==> src/rtl/quad_step_pkg.sv <==
// Shared types and helpers for the quadrature step transmitter.
package quad_step_pkg;

   typedef enum logic [1:0] {
      IDLE = 2'd0,
      RUN  = 2'd1,
      DONE = 2'd2
   } state_t;

   // Gray-coded phase so only one of qa/qb toggles per step.
   function automatic logic [1:0] phaseEncode(input logic [1:0] idx);
      logic [1:0] enc;
      case (idx)
         2'd0:    enc = 2'b00;
         2'd1:    enc = 2'b01;
         2'd2:    enc = 2'b11;
         default: enc = 2'b10;
      endcase
      return enc;
   endfunction

endpackage

==> src/rtl/quad_step_divider.sv <==
// Loadable down-counter that ticks at zero and then reloads, setting the step period.
module quad_step_divider #(
   parameter int DIV_W = 8
) (
   input  logic             clk,
   input  logic             rst_n,
   input  logic             load_i,
   input  logic [DIV_W-1:0] load_val_i,
   input  logic             en_i,
   input  logic [DIV_W-1:0] reload_val_i,
   output logic             tick_o
);

   logic [DIV_W-1:0] cnt_q;
   logic [DIV_W-1:0] cnt_d;

   assign tick_o = (cnt_q == '0);

   always_comb begin
      cnt_d = cnt_q;
      if (load_i) begin
         cnt_d = load_val_i;
      end else if (en_i) begin
         cnt_d = tick_o ? reload_val_i : (cnt_q - DIV_W'(1));
      end
   end

   always_ff @(posedge clk) begin
      if (!rst_n) begin
         cnt_q <= '0;
      end else begin
         cnt_q <= cnt_d;
      end
   end

endmodule

==> src/rtl/quad_step_tx.sv <==
// Step-command transmitter: paces step pulses, drives quadrature phases and
// mirrors the downstream saturating position counter.
module quad_step_tx
   import quad_step_pkg::*;
#(
   parameter int POS_W = 4,
   parameter int CNT_W = 8,
   parameter int DIV_W = 8
) (
   input  logic             clk,
   input  logic             rst_n,
   input  logic             cmd_valid,
   output logic             cmd_ready,
   input  logic             cmd_dir,
   input  logic [CNT_W-1:0] cmd_steps,
   input  logic [DIV_W-1:0] div,
   input  logic             abort,
   output logic             qa,
   output logic             qb,
   output logic             step_pulse,
   output logic             step_up,
   output logic [POS_W-1:0] pos,
   output logic             sat,
   output logic             busy,
   output logic             done
);

   localparam logic [POS_W-1:0] PosMax = '1;

   state_t           state_q;
   logic             dir_q;
   logic [CNT_W-1:0] remaining_q;
   logic [DIV_W-1:0] div_q;
   logic [POS_W-1:0] pos_q;
   logic [1:0]       phase_q;

   logic accept;
   logic divTick;
   logic stepFire;
   logic atBound;

   assign accept   = (state_q == IDLE) && cmd_valid;
   assign stepFire = (state_q == RUN) && divTick && !abort;
   assign atBound  = dir_q ? (pos_q == PosMax) : (pos_q == '0);

   quad_step_divider #(
      .DIV_W(DIV_W)
   ) u_divider (
      .clk          (clk),
      .rst_n        (rst_n),
      .load_i       (accept),
      .load_val_i   (div),
      .en_i         (state_q == RUN),
      .reload_val_i (div_q),
      .tick_o       (divTick)
   );

   // Abort wins over a step landing in the same cycle; a step at the boundary
   // still consumes one of the remaining steps.
   always_ff @(posedge clk) begin
      if (!rst_n) begin
         state_q     <= IDLE;
         dir_q       <= 1'b0;
         remaining_q <= '0;
         div_q       <= '0;
         pos_q       <= '0;
         phase_q     <= 2'd0;
      end else begin
         case (state_q)
            IDLE: begin
               if (cmd_valid) begin
                  dir_q       <= cmd_dir;
                  remaining_q <= cmd_steps;
                  div_q       <= div;
                  state_q     <= (cmd_steps == '0) ? DONE : RUN;
               end
            end
            RUN: begin
               if (abort) begin
                  state_q <= IDLE;
               end else if (divTick) begin
                  remaining_q <= remaining_q - CNT_W'(1);
                  if (!atBound) begin
                     if (dir_q) begin
                        pos_q   <= pos_q + POS_W'(1);
                        phase_q <= phase_q + 2'd1;
                     end else begin
                        pos_q   <= pos_q - POS_W'(1);
                        phase_q <= phase_q - 2'd1;
                     end
                  end
                  if (remaining_q == CNT_W'(1)) begin
                     state_q <= DONE;
                  end
               end
            end
            DONE: begin
               state_q <= IDLE;
            end
            default: begin
               state_q <= IDLE;
            end
         endcase
      end
   end

   assign cmd_ready  = (state_q == IDLE);
   assign busy       = (state_q != IDLE);
   assign done       = (state_q == DONE);
   assign step_pulse = stepFire;
   assign sat        = stepFire && atBound;
   assign step_up    = dir_q;
   assign pos        = pos_q;
   assign {qa, qb}   = phaseEncode(phase_q);

endmodule

==> config.mk <==
export PLATFORM = ihp-sg13g2
export DESIGN_NAME = quad_step_tx
export DESIGN_NICKNAME = d
export VERILOG_FILES = /design/src/rtl/quad_step_pkg.sv /design/src/rtl/quad_step_divider.sv /design/src/rtl/quad_step_tx.sv
export SDC_FILE = /design/constraint.sdc
export NUM_CORES = 1
export LEC_CHECK = 0
export BUFFER_PORTS_ARGS = -buffer_cell sg13g2_buf_2
export CORE_ASPECT_RATIO = 1.25
export CORE_MARGIN = 25
export CORE_UTILIZATION = 55
export CTS_BUF_LIST = sg13g2_buf_16
export CTS_CLUSTER_DIAMETER = 200
export DETAILED_ROUTE_END_ITERATION = 10
export PLACE_DENSITY = 0.89
export SETUP_SLACK_MARGIN = 0.3
export SYNTH_ARGS = -nofsm -noshare
export SYNTH_HDL_FRONTEND = slang
export SYNTH_SLANG_ARGS = --single-unit
export TNS_END_PERCENT = 50
==> constraint.sdc <==
create_clock -name clk -period 3.1 [get_ports clk]
set_input_delay 0.31 -clock clk [delete_from_list [all_inputs] [get_ports clk]]
set_output_delay 0.31 -clock clk [all_outputs]
set_load 0.02 [all_outputs]
==> summary.md, run 1 <==
| Metric | Value |
|---|---|
| CTS Buf Count | 9 |
| Post-CTS Hold Fix Bufs | 0 |
| Clock Root Buffer | buf_16 |
| Final core utilization | 0.757 |
| Leakage power | between 0.1 and 0.15 µW |
| Via density | 5.80 |
| Worst-Margin Slew | 0.296 ns |
| DRC | 0 |
| Highest clock rate | 625 MHz |
| Seq/Total Area, Yosys | 0.476 |
| Pre-Repair DR Iteration Count | 4 |
| # rows | 22 |
| Setup violators final | 0 |
| Buffer depth of the longest clock path | 2 |
| Critical path cell sequence | or4_1 -> nor4_2 -> buf_1 -> nor2b_1 -> buf_2 |
| Metal3 Resource Use GR | 0.0854 |
| Metal2 GRT Util | 0.158 |
| Outcome | finished, final reports clean |
| Crit-path slowest cell | or4_1 |
| IO Count | 33 |
| WL/cell | around 22 µm |
| CP Class | reg -> out |
| Mean Syn Cell Area | about 15 µm² |
| Die area | approximately 17,000 µm² |
| Postcts setup bufs | 0 |
| Vias in the first global route | ~1,800 |
| Clk Latency, worst-skew pair | between 0.15 and 0.2 ns |
| First-pass GRT wire length | 11,000 µm |
| Post-CTS Resized | 0 |
| Grt total ovfl | 0 |
| Main synth FF type | dfrbpq_1 |
| Ant diodes | 0 |
| Starting Density | 0.587 |
| Die X | about 120 µm |
| CP top delay family | simple AND/OR/NAND/NOR gates |
| Data arrival, critical path | 1.29 ns |
| Distinct cell type count after synthesis | 27 |
| Reg2reg setup slack | approximately 1.7 ns |
| Clock skew | between 0.002 and 0.0025 ns |
| HP Class | reg -> reg |
| Post-synthesis cell area | roughly 3400 µm² |
| Max-fanout violation count | 0 |
| Max Slew Vio Count | 0 |
| Die Span Y | 138 µm |
| DR iter-0 viols | ~100 |
| Final #Nets | roughly 320 |
| Post-synthesis cell count | between 200 and 250 |
| Well Taps | 0 |
| Area of the multi-input gates | 1650 µm² |
| Port Buffers | 32 |
| Htree depth | 3 |
| Worst EP required | about 2.8 ns |
| Final Power | ~1300 µW |
| Gpl congestion | 0.523 |
| Peak supply drop | about 3300 µV |
| Period utilization | 0.516 |
| FF+latch area | approximately 1600 µm² |
| CP endpoint kind | primary output |
| Synthesized flop and latch total | 33 |
| Vias | ~1,800 |
| DRT Wirelength | between 6000 and 7000 µm |
| Max Cap Viol | 0 |
| CTS tree | built |
| Post-DP HPWL | a little over 5000 µm |
| Area Overhead vs Synth | 28.9% |
| Worst slew margin | 0.882 |
| Antenna-violating nets left | 0 |
| Pin count of the biggest net entering global routing | 9 |
| Minimum clock period | roughly 1.6 ns |
| Pwr dens | just over 300 nW/µm² |
| Metal4 Use GR | 0.00413 |
| Core Region | around 5800 µm² |
| Total negative setup slack | 0 ns |
| CP Launch Type | flip-flop |
| GRT busiest layer | Metal2 |
| Clock slew seen by the registers of the worst setup and hold paths | about 0.02 ns |
| Antenna violations before repair | 0 |
| Syn. warnings | 1 |
| Share of cells above drive strength 1 | 0.140 |
| CP bufs+invs | 2 |
| Clock Sinks | 33 |
| RSZ-0062 raised after global routing | false |
| Max incr delay on CP | about 0.25 ns |
| Fillcell total | ~250 |
| Max Fanout on Critical Path | 8 |
| Global Route Usage Sum | 0.0599 |
| Fin. Hold Viols | 0 |
==> flip-flops by register name (all words and copies together), names as in the netlist <==
register and count:
state_q 2, div_q 8, pos 4, u_divider.cnt_q 8, phase_q 2, step_up 1
remaining_q 8
==> cell usage in the layout, fill, tap and decap left out <==
| cell | Yosys | routed |
|---|---|---|
| a21oi_1 | 28 | 28 |
| nor2_1 | 22 | 22 |
| inv_1 | 6 | 13 |
| buf_2 | 1 | 32 |
| nand4_1 | 2 | 2 |
| o21ai_1 | 24 | 24 |
| xor2_1 | 8 | 8 |
| nor4_1 | 6 | 6 |
| nor2b_1 | 3 | 3 |
| a221oi_1 | 3 | 3 |
| nor3_1 | 7 | 7 |
| or4_1 | 5 | 5 |
| nand3_1 | 5 | 5 |
| nor4_2 | 1 | 1 |
| a22oi_1 | 9 | 9 |
| nand2b_2 | 1 | 1 |
| nand2b_1 | 1 | 1 |
| or2_1 | 10 | 10 |
| dfrbpq_1 | 33 | 33 |
| xnor2_1 | 2 | 2 |
| tiehi | 1 | 33 |
| mux2_1 | 2 | 2 |
| and2_1 | 5 | 5 |
| buf_16 | 0 | 9 |
| nand2_1 | 28 | 28 |
| or3_1 | 1 | 1 |
| buf_1 | 8 | 15 |
==> routing by layer <==
| layer | routed length (µm) | share of wire |
|---|---|---|
| Metal5 | 25 | 0.0036 |
| Metal4 | 301 | 0.044 |
| Metal3 | 2780 | 0.40 |
| Metal2 | 3770 | 0.55 |
==> logic make-up after synthesis <==
kind of cell	count (synthesis)	share of synthesized area
multiplexers	2	0.0107
buffers and inverters	17	0.0379
AND/OR/NAND/NOR	97	0.251
other	1	0.00213
AO/OA/AOI/OAI	64	0.180
flip-flops	33	0.476
XOR/XNOR	10	0.0427
==> through the flow <==
step / instance area (µm²) / hold slack (ns) / setup WS [ns] / cells
finish: 4380 / 0.297 / 1.50 / 308
global route: 4380 / 0.320 / 1.39 / 308
CTS: 4380 / 0.300 / 1.49 / 308
detailed placement: 3940 / 0.292 / 1.69 / 292
global placement: 3940 / 0.289 / 1.71 / 292
floorplan: 3630 / 0.276 / 1.79 / 256
==> worst register-to-register path: stages (launching register included) <==
cell and delay, ns:
dfrbpq_1 0.19, or2_1 0.15, inv_1 0.08, and2_1 0.16, buf_1 0.14, buf_1 0.17, buf_1 0.17, nor2_1 0.06
a22oi_1 0.09, a21oi_1 0.07
==> cell usage after synthesis, drive strengths merged (2+ instances only) <==
library cell | instances | area [µm²]
dfrbpq | 33 | 1620
mux2 | 2 | 36.3
nand2 | 28 | 203
a21oi | 28 | 254
nand4 | 2 | 21.8
and2 | 5 | 45.4
nor3 | 7 | 63.5
or4 | 5 | 72.6
a221oi | 3 | 43.5
buf | 11 | 96.2
xor2 | 8 | 116
nand3 | 5 | 45.4
nand2b | 2 | 23.6
inv | 6 | 32.7
nor2 | 22 | 160
nor2b | 3 | 27.2
a22oi | 9 | 97.6
xnor2 | 2 | 29.0
o21ai | 24 | 218
or2 | 10 | 90.7
nor4 | 7 | 87.1
==> power by group <==
part / total (µW) / internal [µW] / switching, µW
sequential: 631 / 613 / 18.4
clock: 584 / 427 / 157
combinational: 133 / 52.8 / 80.5
total: 1350 / 1090 / 256
==> worst paths after layout <==
path,startpoint,endpoint,cells after the start
worst max-delay path,u_divider.cnt_q[0]$_SDFFE_PN0P_,sat,5
worst max register to register,state_q[1]$_SDFFE_PN0P_,u_divider.cnt_q[6]$_SDFFE_PN0P_,9
worst min register to register,div_q[6]$_SDFFE_PN0P_,div_q[6]$_SDFFE_PN0P_,2
worst min-delay path,div_q[6]$_SDFFE_PN0P_,div_q[6]$_SDFFE_PN0P_,2
==> area by class of cell <==
cell class,count,share of cell area
clock inverter,7,0.00870
multi-input combinational,173,0.376
sequential,33,0.369
tie,33,0.0547
timing repair buffer,47,0.0911
inverter,6,0.00745
clock buffer,9,0.0932
No activity file was read; power rests on OpenSTA's default activity.
==> run 2: changes to the inputs <==
- clock period: 3.1 -> 1.6 ns (I/O delays scaled with it)
==> run 2 against run 1 <==
Net effect:
- hold slack worse by 0.12 ns
- clock skew is essentially flat
- highest routed layer unchanged
- critical path depth up 3
- total power is 96% higher
- routed wire length up 12%
- first-iteration DRC count is 68% higher
- worst setup slack worse by 1.2 ns
- non-clock buffer count grew 14
- combinational power increased by 120%
- largest cell class unchanged
- largest power group unchanged
- critical path type is now reg -> reg
- sequential power rose by 95%
- global-route usage up 0.39 points
==> summary.md, run 2 (synthesis gave the netlist of run 1 again) <==
| Metric | Value |
|---|---|
| CTS tree | built |
| Die area | 16,600 µm² (unchanged) |
| Max Fanout on Critical Path | 7 (-1) |
| Buffer depth of the longest clock path | 2 (unchanged) |
| DRT Wirelength | 7680 µm (+12%) |
| Worst min-delay path endpoint | step_up$_SDFFE_PN0P_ |
| Max Slew Vio Count | 0 (unchanged) |
| Min-delay src | cmd_dir |
| Regs by FF count | div_q x8, remaining_q x8, u_divider.cnt_q x8 |
| Antenna violations before repair | 0 (unchanged) |
| Pwr dens | 583 nW/µm² (+89%) |
| Clock skew | 0.00252 ns (+0.000330 ns) |
| Htree depth | 3 (unchanged) |
| Max-fanout violation count | 0 (unchanged) |
| Clock slew seen by the registers of the worst setup and hold paths | 0.02 ns (about the same) |
| Max incr delay on CP | 0.19 ns (-0.06 ns) |
| Worst-Margin Slew | 0.355 ns (+0.0593 ns) |
| Commonest cells after routing, fill and taps aside | 36 x buf_2, 33 x tiehi, 28 x nand2_1 |
| Reg2Reg Depth | 8 (-1) |
| DRC | 0 (unchanged) |
| Starting Density | 0.587 (unchanged) |
| Commonest non-fill, non-tap cell in the layout | buf_2 |
| WL/cell | 23.8 µm (+6.8%) |
| Final core utilization | 0.785 (+0.0282) |
| Max Cap Viol | 0 (unchanged) |
| Critical path cell sequence | or2_1 -> inv_1 -> and2_2 -> buf_2 -> buf_2 -> and2_1 -> a221oi_1 -> nor2_1 |
| Most frequent CP cell | buf_2 |
| WHS Path Cells | 3 (+1) |
| Pre-Repair DR Iteration Count | 4 (unchanged) |
| Reg2reg start | state_q[1]$_SDFFE_PN0P_ |
| Share of cells above drive strength 1 | 0.186 (+0.0467) |
| CP endpoint kind | flip-flop |
| Post-DP HPWL | 5330 µm (+2.6%) |
| Die X | 120 µm (unchanged) |
| CP bufs+invs | 3 (+1) |
| Reg2reg end | u_divider.cnt_q[3]$_SDFFE_PN0P_ |
| CP top delay family | simple AND/OR/NAND/NOR gates |
| Clock Sinks | 33 (unchanged) |
| Final #Nets | 338 (+4.3%) |
| Data arrival, critical path | 1.33 ns (+0.04 ns) |
| Peak supply drop | 6740 µV (+100%) |
| Grt total ovfl | 0 (unchanged) |
| Clock Root Buffer | buf_16 |
| RSZ-0062 raised after global routing | true |
| Cell Area, Placed | 3940 µm² (+0.23%) |
| Ant diodes | 0 (unchanged) |
| Critical path launch point | state_q[1]$_SDFFE_PN0P_ |
| Reg2reg setup slack | 0.29 ns (-1.41 ns) |
| Area Overhead vs Synth | 33.7% |
| Crit-path slowest cell | dfrbpq_1 |
| Vias | 1,907 (+6.7%) |
| Worst EP required | 1.62 ns (-1.17 ns) |
| Fin. Hold Viols | 0 (unchanged) |
| HP Class | in -> reg |
| CP Class | reg -> reg |
| Gpl congestion | 0.517 (-1.1%) |
| Well Taps | 0 (unchanged) |
| Design Area, Final | 4550 µm² (+3.7%) |
| Final Power | 2650 µW (+96%) |
| CP Launch Type | flip-flop |
| Vias in the first global route | 1,806 (-1.7%) |
| Fin cells | 322 (+4.5%) |
| Outcome | finished, final reports clean |
| Pin count of the biggest net entering global routing | 9 (unchanged) |
| Die Span Y | 138 µm (unchanged) |
| Via density | 5.92 (+2.1%) |
| DR iter-0 viols | 173 (+68%) |
| Setup violators final | 0 (unchanged) |
| First-pass GRT wire length | 11,600 µm (+5.0%) |
| Placed cells | 293 (+0.34%) |
| Port Buffers | 32 (unchanged) |
| Minimum clock period | around 1.3 ns |
| IO Count | 33 (unchanged) |
| Total negative setup slack | 0 ns (unchanged) |
| Clk Latency, worst-skew pair | 0.16 ns (about the same) |
| Leakage power | 0.114 µW (-2.8%) |
| Period utilization | 0.817 |
| CTS Buf Count | 9 (unchanged) |
| Antenna-violating nets left | 0 (unchanged) |
| Core Region | 5790 µm² (unchanged) |
| Global Route Usage Sum | 0.0638 (+0.00392) |
| # rows | 22 (unchanged) |
| Worst slew margin | 0.858 (-0.0236) |
| Highest clock rate | between 700 and 800 MHz |
run 2: changes by cell type in the layout (fill, tap and decap cells not counted), moves of 4 or more:
cell,delta
dfrbpq_1,-7
buf_1,+9
buf_2,+4
dfrbpq_2,+7
run 2: how the worst max path moves through the flow:
stage / to / slack [ns] / cells after the start
2_1_floorplan: remaining_q[0]$_SDFFE_PN0P_ / 0.37 / 7
3_3_place_gp: sat / 0.34 / 5
3_5_place_dp: pos[0]$_SDFFE_PN0P_ / 0.30 / 6
4_1_cts: sat / 0.28 / 5
5_1_grt: u_divider.cnt_q[3]$_SDFFE_PN0P_ / 0.21 / 8
6_report: u_divider.cnt_q[3]$_SDFFE_PN0P_ / 0.29 / 8
run 2: where the power goes:
part	total [µW]	switching [µW]	internal, µW
clock	1130	302	828
sequential	1230	34.6	1190
combinational	291	175	116
total	2650	512	2140
run 2: repair_timing:
action,CTS,global route
setup buffers,5,8
pin swaps,3,3
setup endpoints to repair,10,20
gates resized for setup,5,12
hold buffers,0,0
run 2: area by class of cell:
cell class                 instances  area (µm²)
multi-input combinational        173        1670
sequential                        33        1630
fill                             229        1240
timing repair buffer              61         524
clock buffer                       9         408
tie                               33         240
clock inverter                     7        38.1
inverter                           6        32.7
run 2: tightest hold or removal path, stage by stage:
cell	delay [ns]
buf_2	0.06
nand2_1	0.03
a21oi_1	0.05
run 2: per-stage QoR:
step           hold slack (ns)  setup slack (ns)
2_1_floorplan            0.247             0.373
3_3_place_gp             0.289             0.344
3_5_place_dp             0.297             0.304
4_1_cts                  0.169             0.284
5_1_grt                  0.189             0.209
6_report                 0.179             0.293
run 2: layer usage:
| layer | up-vias | GRT usage | part of all wire | wire length (µm) |
|---|---|---|---|---|
| Metal5 | - | 0 | 0.00039 | 3 |
| Metal2 | 832 | 0.171 | 0.52 | 3960 |
| Metal1 | 973 | - | - | - |
| Metal3 | 100 | 0.0874 | 0.37 | 2860 |
| Metal4 | 2 | 0.00579 | 0.11 | 851 |
